===== config.mk =====
export PLATFORM = ihp-sg13g2
export DESIGN_NAME = rand_range_sampler
export DESIGN_NICKNAME = d
export VERILOG_FILES = /design/src/rtl/rand_pkg.sv /design/src/rtl/rand_fifo.sv /design/src/rtl/rand_range_sampler.sv
export SDC_FILE = /design/constraint.sdc
export NUM_CORES = 1
export LEC_CHECK = 0
export BUFFER_PORTS_ARGS = -buffer_cell sg13g2_buf_2
export CELL_PAD_IN_SITES_DETAIL_PLACEMENT = 0
export CELL_PAD_IN_SITES_GLOBAL_PLACEMENT = 2
export CORE_UTILIZATION = 42
export DETAILED_ROUTE_END_ITERATION = 8
export MAX_ROUTING_LAYER = Metal4
export PLACE_DENSITY = 0.84
export SETUP_SLACK_MARGIN = 0.02
export SYNTH_ARGS = -nofsm -noshare
export SYNTH_HDL_FRONTEND = slang
export SYNTH_SLANG_ARGS = --single-unit

===== constraint.sdc =====
create_clock -name clk -period 4.7 [get_ports clk]
set_clock_uncertainty 0.05 [all_clocks]
set_input_delay 0.705 -clock clk [delete_from_list [all_inputs] [get_ports clk]]
set_output_delay 0.705 -clock clk [all_outputs]
set_load 0.02 [all_outputs]

===== src/rtl/rand_pkg.sv =====
// Shared types and helpers for the rejection-sampling random range block.
// The range limit is evaluated at elaboration time from W and RANGE.
package rand_pkg;

    localparam int unsigned RAND_W = 16;

    typedef enum logic [1:0] {
        EMPTY   = 2'd0,
        PARTIAL = 2'd1,
        FULL    = 2'd2
    } fifo_state_t;

    // Largest multiple of range that fits in 2**w; words at or above it are biased.
    function automatic logic [63:0] calc_limit(input int unsigned w, input int unsigned range);
        logic [63:0] span;
        span = 64'd1 << w;
        return (span / 64'(range)) * 64'(range);
    endfunction

endpackage


===== src/rtl/rand_fifo.sv =====
// Synchronous FIFO with EMPTY/PARTIAL/FULL occupancy FSM, push/pop/flush and count.
// Head data is forced to zero while empty so stale entries never appear on the output.
module rand_fifo
    import rand_pkg::*;
#(
    parameter  int unsigned DW    = 3,
    parameter  int unsigned DEPTH = 4,
    localparam int unsigned AW    = $clog2(DEPTH),
    localparam int unsigned CW    = AW + 1
) (
    input  logic          clk,
    input  logic          n_reset,
    input  logic          push,
    input  logic [DW-1:0] push_data,
    input  logic          pop,
    input  logic          flush,
    output logic [DW-1:0] head_data,
    output logic          head_valid,
    output logic [CW-1:0] count
);

    logic [DW-1:0] mem_r [DEPTH];
    logic [AW-1:0] wr_ptr_r;
    logic [AW-1:0] rd_ptr_r;
    logic [CW-1:0] count_r;
    fifo_state_t   state_r;
    fifo_state_t   state_nxt_s;
    logic          push_s;
    logic          pop_s;

    assign pop_s      = pop && (state_r != EMPTY);
    assign push_s     = push && ((state_r != FULL) || pop_s);
    assign head_valid = (state_r != EMPTY);
    assign head_data  = head_valid ? mem_r[rd_ptr_r] : {DW{1'b0}};
    assign count      = count_r;

    // Occupancy FSM next state; push+pop holds, flush wins over everything.
    always_comb begin
        state_nxt_s = state_r;
        case (state_r)
            EMPTY: begin
                if (push_s) state_nxt_s = PARTIAL;
                else        state_nxt_s = EMPTY;
            end
            PARTIAL: begin
                if (push_s && !pop_s && (count_r == CW'(DEPTH - 1)))
                    state_nxt_s = FULL;
                else if (pop_s && !push_s && (count_r == CW'(1)))
                    state_nxt_s = EMPTY;
                else
                    state_nxt_s = PARTIAL;
            end
            FULL: begin
                if (pop_s && !push_s) state_nxt_s = PARTIAL;
                else                  state_nxt_s = FULL;
            end
            default: state_nxt_s = EMPTY;
        endcase
        if (flush) state_nxt_s = EMPTY;
        else       state_nxt_s = state_nxt_s;
    end

    // Storage, pointers, count and state register.
    always_ff @(posedge clk or negedge n_reset) begin
        if (!n_reset) begin
            for (int i = 0; i < int'(DEPTH); i++) mem_r[i] <= {DW{1'b0}};
            wr_ptr_r <= {AW{1'b0}};
            rd_ptr_r <= {AW{1'b0}};
            count_r  <= {CW{1'b0}};
            state_r  <= EMPTY;
        end else if (flush) begin
            wr_ptr_r <= {AW{1'b0}};
            rd_ptr_r <= {AW{1'b0}};
            count_r  <= {CW{1'b0}};
            state_r  <= EMPTY;
        end else begin
            state_r <= state_nxt_s;
            if (push_s) begin
                mem_r[wr_ptr_r] <= push_data;
                wr_ptr_r        <= wr_ptr_r + AW'(1);
            end
            if (pop_s) rd_ptr_r <= rd_ptr_r + AW'(1);
            if (push_s && !pop_s)      count_r <= count_r + CW'(1);
            else if (pop_s && !push_s) count_r <= count_r - CW'(1);
        end
    end

endmodule


===== src/rtl/rand_range_sampler.sv =====
// Rejection sampler: maps raw LFSR words to unbiased values in [0, RANGE-1],
// buffers them in a small FIFO and keeps accept/reject statistics.
module rand_range_sampler
    import rand_pkg::*;
#(
    parameter  int unsigned W     = RAND_W,
    parameter  int unsigned RANGE = 6,
    parameter  int unsigned DEPTH = 4,
    localparam int unsigned VW    = $clog2(RANGE)
) (
    input  logic          clk,
    input  logic          n_reset,
    input  logic [W-1:0]  rnd_in,
    input  logic          in_valid,
    output logic          in_ready,
    input  logic          flush,
    output logic [VW-1:0] out_data,
    output logic          out_valid,
    input  logic          out_ready,
    output logic [15:0]   acc_cnt,
    output logic [15:0]   rej_cnt
);

    localparam int unsigned CW      = $clog2(DEPTH) + 1;
    localparam logic [W:0]  LIMIT_C = (W + 1)'(calc_limit(W, RANGE));
    localparam logic [W-1:0] RANGE_C = W'(RANGE);

    logic          xfer_s;
    logic          acc_s;
    logic [VW-1:0] value_s;
    logic          stage_acc_r;
    logic [VW-1:0] stage_val_r;
    logic [CW-1:0] fifo_count_s;
    logic          pop_s;

    assign acc_s   = ({1'b0, rnd_in} < LIMIT_C);
    assign value_s = VW'(rnd_in % RANGE_C);
    // Credit counts the staged value but never a same-cycle pop, so the FIFO cannot overflow.
    assign in_ready = (({1'b0, fifo_count_s} + {{CW{1'b0}}, stage_acc_r}) < (CW + 1)'(DEPTH));
    assign xfer_s   = in_valid && in_ready && !flush;
    assign pop_s    = out_valid && out_ready;

    // Rejection stage register; flushed or idle cycles leave nothing pending.
    always_ff @(posedge clk or negedge n_reset) begin
        if (!n_reset) begin
            stage_acc_r <= 1'b0;
            stage_val_r <= {VW{1'b0}};
        end else if (xfer_s) begin
            stage_acc_r <= acc_s;
            stage_val_r <= value_s;
        end else begin
            stage_acc_r <= 1'b0;
        end
    end

    // Statistics: accepted count wraps, rejected count saturates.
    always_ff @(posedge clk or negedge n_reset) begin
        if (!n_reset) begin
            acc_cnt <= 16'd0;
            rej_cnt <= 16'd0;
        end else if (xfer_s) begin
            if (acc_s)                   acc_cnt <= acc_cnt + 16'd1;
            else if (rej_cnt != 16'hFFFF) rej_cnt <= rej_cnt + 16'd1;
        end
    end

    rand_fifo #(
        .DW    (VW),
        .DEPTH (DEPTH)
    ) u_fifo (
        .clk        (clk),
        .n_reset    (n_reset),
        .push       (stage_acc_r),
        .push_data  (stage_val_r),
        .pop        (pop_s),
        .flush      (flush),
        .head_data  (out_data),
        .head_valid (out_valid),
        .count      (fifo_count_s)
    );

endmodule


==> results of run 1 <==
## path summary, 6_finish.rpt
| path | cells after the start | start | endpoint |
|---|---|---|---|
| worst min register to register | 1 | acc_cnt[15] | acc_cnt[15] |
| worst max-delay path | 13 | rnd_in[13] | stage_val_r[2] |
| worst max register to register | 11 | u_fifo.count[0] | acc_cnt[15] |
| min in group asynchronous | 1 | n_reset | u_fifo.wr_ptr_r[1] |
| max in group asynchronous | 5 | n_reset | acc_cnt[3] |
| worst min-delay path | 1 | acc_cnt[15] | acc_cnt[15] |
## per-layer routing
| metal | part of all wire | wire (um) | track usage | up-vias |
|---|---|---|---|---|
| Metal1 | - | - | - | 1546 |
| Metal3 | 0.45 | 4940 | 0.0994 | 33 |
| Metal4 | 0.014 | 149 | 0 | 0 |
| Metal2 | 0.54 | 5940 | 0.159 | 1298 |
| Metal5 | 0 | 0 | - | - |
## metrics by stage
stage                     cell area [sq um]  power [mW]  setup slack (ps)
final                                  7290        1.37              2090
after global routing                   7290        1.43              1900
after CTS                              7290        1.38              2110
after detailed placement               6860       0.974              1760
after global placement                 6860       0.970              1820
after floorplan                        6550       0.920              2130
## cells in the final DEF (no fill, tap or decap), types with 14 or more instances in the layout
master / netlist / final
buf_1: 14 / 18
buf_2: 2 / 57
buf_8: 6 / 16
dfrbpq_1: 57 / 57
inv_1: 13 / 20
mux2_1: 31 / 31
nand2_1: 29 / 29
nand2b_1: 14 / 14
nand3_1: 24 / 24
nor2_1: 34 / 34
nor2b_1: 14 / 14
o21ai_1: 17 / 17
xnor2_1: 23 / 23
xor2_1: 18 / 18
## state kept, by name (all words and copies together), names as in the netlist
signal           flops
stage_val_r          3
stage_acc_r          1
u_fifo.mem_r        12
u_fifo.rd_ptr_r      2
rej_cnt             16
u_fifo.wr_ptr_r      2
acc_cnt             16
u_fifo.count         3
u_fifo.state_r       2
## cells by family (layout without fill, tap and decap cells)
family | count (synthesis) | after routing | share of synthesized area
simple gates | 175 | 175 | 0.247
flops | 57 | 57 | 0.426
compound gates | 44 | 44 | 0.0709
xor+xnor | 41 | 41 | 0.0909
buf+inv | 38 | 112 | 0.0621
mux | 34 | 34 | 0.103
## power breakdown
group / internal, mW / total (mW) / switching [mW]
Sequential: 0.739 / 0.773 / 0.0338
Combinational: 0.0982 / 0.193 / 0.0943
Clock: 0.260 / 0.402 / 0.142
Total: 1.10 / 1.37 / 0.270
## cell type report
class / count / area share
multi-input combinational: 294 / 0.460
clock inverter: 7 / 0.00523
sequential: 57 / 0.383
timing repair buffer: 75 / 0.0888
clock buffer: 17 / 0.0537
inverter: 13 / 0.00970
==> metrics.md, run 1 <==
| Metric | Value |
|---|---|
| Register Area | `around 2800 sq um` |
| Final net count | `between 400 and 500` |
| Post_cts resized | `0` |
| Cell with the most instances after synthesis | `dfrbpq_1` |
| Worst Max-Slew Pin Slew | `about 440 ps` |
| Crit-path max FO | `8` |
| Avg Synthesized Cell Area | `between 15 and 20 sq um` |
| Syn Inst Count | `389` |
| Vias per inst | `just over 6` |
| Buf+Inv Stages, Crit Path | `2` |
| Vias in the first global route | `approximately 3,000` |
| CTS buffer count | `17` |
| Max-fanout violation count | `1` |
| Share of post-route cells with drive strength above 1 | `0.179` |
| CTS tree | `done` |
| YS warnings | `1` |
| Max Clk Rate | `0.383 GHz` |
| Clk Latency, worst-skew pair | `between 300 and 400 ps` |
| Dpl hpwl | `8770 um` |
| Dpl cells | `between 400 and 500` |
| DRT Wirelength | `between 10,000 and 15,000 um` |
| RSZ-0062 raised after global routing | `false` |
| Setup Fix Bufs, Post-CTS | `0` |
| CTS Root Cell | `buf_4` |
| Setup violators final | `0` |
| Crit-path leading delay family | `compound AO/OA/AOI/OAI gates` |
| Grt ovf | `0` |
| Post-synthesis sequential area ratio | `0.426` |
| Die area | `~26,000 sq um` |
| Worst IR Drop VDD | `4.46 mV` |
| DRT Pass-1 Iters | `4` |
| Synth unique cells | `37` |
| CP endpoint kind | `flip-flop` |
| First-pass GRT wire length | `18,600 um` |
| N_diodes | `0` |
| Utilization after layout | `0.485` |
| # hold bufs at CTS | `0` |
| Critical Path RT | `slightly below 5000 ps` |
| WL per Instance | `~24 um` |
| Cell Pwr Density | `~190 nW/um^2` |
| Post-DRT Antenna Nets | `0` |
| P_leak | `approximately 520 nW` |
| Commonest cells in the netlist | `dfrbpq_1, nor2_1, mux2_1` |
| Final hold violations | `0` |
| Yosys top cell area share | `0.426` |
| Final cell count without fillers | `463` |
| Synth area leaders | `dfrbpq_1, mux2_1, xnor2_1` |
| Rows | `32` |
| Core area | `between 15,000 and 20,000 sq um` |
| Status | `finished with violations` |
| Hold Worst Slack | `approximately 230 ps` |
| Tap cell count | `0` |
| GR Util All Layers | `0.0872` |
| Crit Path Class | `input pin to flip-flop` |
| H-tree levels | `4` |
| Synth Register Bits | `57` |
| Ports | `a little under 60` |
| Syn nets | `410` |
| Worst path cell trace | `buf_2 > buf_1 > nand2b_1 > mux2_1 > a21oi_2 > mux2_1 > o21ai_1 > nor4_2 > mux2_1 > a221oi_1 > nand2_1 > a221oi_1 > a22oi_1` |
| Area growth from synthesis to layout | `11.3%` |
| Crit start category | `input pin` |
| Die outline height | `160 um` |
| Gpl congestion | `roughly 0.63` |
| Initial antenna violation count | `0` |
| Final Max Slew Viols | `0` |
| PortBufs | `57` |
| Largest net degree at the start of global routing | `17` |
| Fin crit share | `0.555` |
| Worst hold path type | `flip-flop to flip-flop` |
| Reg-to-reg slack, setup | `2470 ps` |
| CTS max path bufs | `2` |
| Clock transition at path regs | `about 30 ps` |
| Max-slew headroom | `0.823` |
| Residual DRC | `0` |
| CP most frequent cell | `mux2_1` |
| Top_reg_cell synth | `dfrbpq_1` |
| Worst Path Arrival | `~2800 ps` |
| Fill count | `888` |
| Slowest cell on crit path | `nor4_2` |
| Tmin final | `2610 ps` |
| Clk sinks | `between 50 and 60` |
| Post-synth top area cell | `dfrbpq_1` |
| Multi-input logic area | `about 3400 sq um` |
| Failing checks | `fanout limit` |
| Initial Util | `0.436` |
| Initial DRC Count | `between 100 and 150` |
| Slowest stage delay, CP | `390 ps` |
| Max_cap viols | `0` |
| Total negative slack | `0 ps` |
| Chip width | `between 150 and 200 um` |
| Post-Syn Area | `about 6500 sq um` |
| Via Count | `around 2,900` |
Note: power is estimated with default switching activity, not from simulation.
==> inputs of run 2 (changes only) <==
--- a/config.mk
+++ b/config.mk
@@ -5,13 +5,14 @@
 export SDC_FILE = /design/constraint.sdc
 export NUM_CORES = 1
 export LEC_CHECK = 0
+export ABC_AREA = 1
 export BUFFER_PORTS_ARGS = -buffer_cell sg13g2_buf_2
 export CELL_PAD_IN_SITES_DETAIL_PLACEMENT = 0
 export CELL_PAD_IN_SITES_GLOBAL_PLACEMENT = 2
-export CORE_UTILIZATION = 42
+export CORE_UTILIZATION = 32
 export DETAILED_ROUTE_END_ITERATION = 8
 export MAX_ROUTING_LAYER = Metal4
-export PLACE_DENSITY = 0.84
+export PLACE_DENSITY = 0.73
 export SETUP_SLACK_MARGIN = 0.02
 export SYNTH_ARGS = -nofsm -noshare
 export SYNTH_HDL_FRONTEND = slang
==> constraint.sdc (replaced) <==
create_clock -name clk -period 2.3 [get_ports clk]
set_clock_uncertainty 0.05 [all_clocks]
set_input_delay 0.345 -clock clk [delete_from_list [all_inputs] [get_ports clk]]
set_output_delay 0.345 -clock clk [all_outputs]
set_load 0.02 [all_outputs]
==> run 2 against run 1 <==
  * The run ends with fanout limit, setup timing unresolved
  * Combinational power is 140% higher
  * Critical path depth is 17 higher
  * Core utilization is 6.5 points lower
  * Non-clock buffer count is 43 higher
  * First-iteration DRC count is 0.84% higher
  * Critical path type unchanged
  * Highest routed layer unchanged
==> metrics.md, run 2 <==
| Metric | Value |
|---|---|
| Fill count | `1,113 (+25%)` |
| GR Util All Layers | `0.0733 (-0.0139)` |
| Grt ovf | `0 (unchanged)` |
| First-pass GRT wire length | `17,100 um (-8.4%)` |
| DRT Wirelength | `10,400 um (-5.3%)` |
| Top_reg_cell synth | `dfrbpq_1` |
| Final hold violations | `0 (unchanged)` |
| Register Area | `2790 sq um (unchanged)` |
| Clk sinks | `57 (unchanged)` |
| P_leak | `639 nW (+23%)` |
| Gpl congestion | `0.621 (-1.1%)` |
| Post-synthesis sequential area ratio | `0.496 (+0.0700)` |
| Total negative slack | `-345 ps (-345 ps)` |
| Area growth from synthesis to layout | `26.7%` |
| Post-DRT Antenna Nets | `0 (unchanged)` |
| Syn nets | `408 (-0.49%)` |
| Hold Crit Endpoint | `stage_val_r[0]` |
| Final Max Slew Viols | `0 (unchanged)` |
| Max-slew headroom | `0.856 (+0.0339)` |
| DRT Pass-1 Iters | `4 (unchanged)` |
| Die area | `28,100 sq um (+9.9%)` |
| Most frequent cells in the layout | `nand2_1, buf_1, inv_1` |
| Biggest regs | `acc_cnt: 16 flops, rej_cnt: 16 flops, u_fifo.mem_r: 12 flops` |
| Initial Util | `0.332 (-0.104)` |
| # hold bufs at CTS | `0 (unchanged)` |
| Initial antenna violation count | `0 (unchanged)` |
| Crit path from | `rnd_in[15]` |
| Worst IR Drop VDD | `3.95 mV (-11%)` |
| Slowest cell on crit path | `nand3_1` |
| CP endpoint kind | `flip-flop` |
| Critical Path RT | `2460 ps (-2390 ps)` |
| Clock transition at path regs | `30 ps (about the same)` |
| Fin worst setup slack | `-187 ps (-2280 ps)` |
| Avg Synthesized Cell Area | `14.5 sq um (-14%)` |
| CTS max path bufs | `2 (unchanged)` |
| Final cell count without fillers | `525 (+13%)` |
| Die outline height | `168 um (+4.8%)` |
| Slowest stage delay, CP | `140 ps (-250 ps)` |
| CTS Root Cell | `buf_4` |
| Clk Latency, worst-skew pair | `320 ps (about the same)` |
| Setup violators final | `2 (+2)` |
| Cell Pwr Density | `402 nW/um^2 (+110%)` |
| Failing checks | `fanout limit, setup timing` |
| Largest net degree at the start of global routing | `17 (unchanged)` |
| N_diodes | `0 (unchanged)` |
| CP most frequent cell | `nand3_1` |
| Hold Worst Slack | `149 ps (-78.5 ps)` |
| Dpl hpwl | `8310 um (-5.2%)` |
| Chip width | `168 um (+4.8%)` |
| Syn Inst Count | `387 (-0.51%)` |
| Worst Path Arrival | `2640 ps (-120 ps)` |
| Reg-to-reg slack, setup | `260 ps (-2210 ps)` |
| Final net count | `541 (+13%)` |
| Hold path depth | `3 (+2)` |
| Commonest cells in the netlist | `nand2_1, dfrbpq_1, inv_1` |
| Post-synth top area cell | `dfrbpq_1` |
| Status | `finished with violations` |
| Tot Pwr | `2.87 mW (+110%)` |
| Via Count | `2,804 (-2.5%)` |
| Yosys top cell area share | `0.496 (+0.0700)` |
| Worst hold path type | `input pin to flip-flop` |
| RSZ-0062 raised after global routing | `true` |
| Core area | `17,000 sq um (+13%)` |
| Ports | `58 (unchanged)` |
| Vias per inst | `5.34 (-14%)` |
| RR Startpoint | `u_fifo.count[0]` |
| YS warnings | `1 (unchanged)` |
| Tmin final | `between 2000 and 2500 ps` |
| Rows | `34 (+6.3%)` |
| Worst Hold Launch | `rnd_in[0]` |
| Dpl cells | `492 (+12%)` |
| CTS buffer count | `17 (unchanged)` |
| Crit start category | `input pin` |
| Worst Max-Slew Pin Slew | `360 ps (-84.9 ps)` |
| Initial DRC Count | `120 (+0.84%)` |
| Post-Syn Area | `5630 sq um (-14%)` |
| H-tree levels | `4 (unchanged)` |
| Tap cell count | `0 (unchanged)` |
| Crit Path Class | `input pin to flip-flop` |
| Max Clk Rate | `0.402 GHz` |
| Synth Register Bits | `57 (unchanged)` |
| Max_cap viols | `0 (unchanged)` |
| Synth unique cells | `25 (-32%)` |
| R2R depth | `19 (+8)` |
| Share of post-route cells with drive strength above 1 | `0.202 (+0.0226)` |
| Fin crit share | `1.08` |
| Vias in the first global route | `2,879 (-4.0%)` |
| Residual DRC | `0 (unchanged)` |
| Synth area leaders | `dfrbpq_1, nand2_1, nand3_1` |
| CTS tree | `done` |
| Multi-input logic area | `2580 sq um (-23%)` |
| Max-fanout violation count | `1 (unchanged)` |
| Reg-to-reg endpoint | `acc_cnt[15]` |
| WL per Instance | `19.9 um (-16%)` |
| Crit-path max FO | `4 (-4)` |
| Cell with the most instances after synthesis | `nand2_1` |
| PortBufs | `57 (unchanged)` |
[run 2: final cells by class]
cell class / instances / area share
repair buffers: 118 / 0.144
multi-input cells: 271 / 0.362
inverters: 55 / 0.0425
clock buffers: 17 / 0.0550
flip-flops and latches: 57 / 0.392
clock inverters: 7 / 0.00535
[run 2: timing repair]
action | CTS | global route
resized for setup | 14 | 7
pin swaps | 15 | 17
endpoints found under the hold margin | 0 | 0
endpoints found under the setup margin | 2 | 5
setup buffers | 1 | 8
[run 2: kinds of logic after synthesis]
kind of cell | after synthesis | synth area share
buffers and inverters | 59 | 0.0593
flip-flops | 57 | 0.496
multiplexers | 1 | 0.00322
AND/OR/NAND/NOR | 200 | 0.300
XOR/XNOR | 28 | 0.0722
AO/OA/AOI/OAI | 42 | 0.0687
[run 2: critical path, delay by kind of cell]
| kind | cells | cell delay [ps] |
|---|---|---|
| buffers and inverters | 6 | 330 |
| and+or+nand+nor | 23 | 1830 |
| AOI/OAI and AO/OA | 1 | 120 |
[run 2: worst max path at each step]
stage | endpoint | slack, ps | depth (start not counted)
after CTS | stage_val_r[1] | -100 | 31
after global routing | stage_val_r[1] | -410 | 30
after floorplan | stage_val_r[1] | -160 | 30
after detailed placement | stage_val_r[1] | -490 | 28
final | stage_val_r[1] | -190 | 30
after global placement | stage_val_r[2] | -440 | 33
[run 2: power breakdown]
group,switching (mW),total [mW],internal [mW]
clock network,0.291,0.822,0.531
logic,0.261,0.463,0.203
registers,0.0609,1.58,1.52
total,0.612,2.87,2.25
[run 2: layer usage]
layer	GRT usage	wire length (um)	up-vias
Metal4	0	107	0
Metal1	-	-	1581
Metal3	0.0851	4530	19
Metal2	0.131	5810	1204
Metal5	-	0	-
[run 2: stage by stage]
stage | cell area [sq um] | worst slack [ps] | utilization
CTS | 7040 | -96.4 | 0.415
floorplan | 5640 | -156 | -
finish | 7130 | -187 | 0.420
detailed placement | 6500 | -492 | 0.383
global placement | 6500 | -443 | 0.383
global route | 7130 | -408 | 0.420
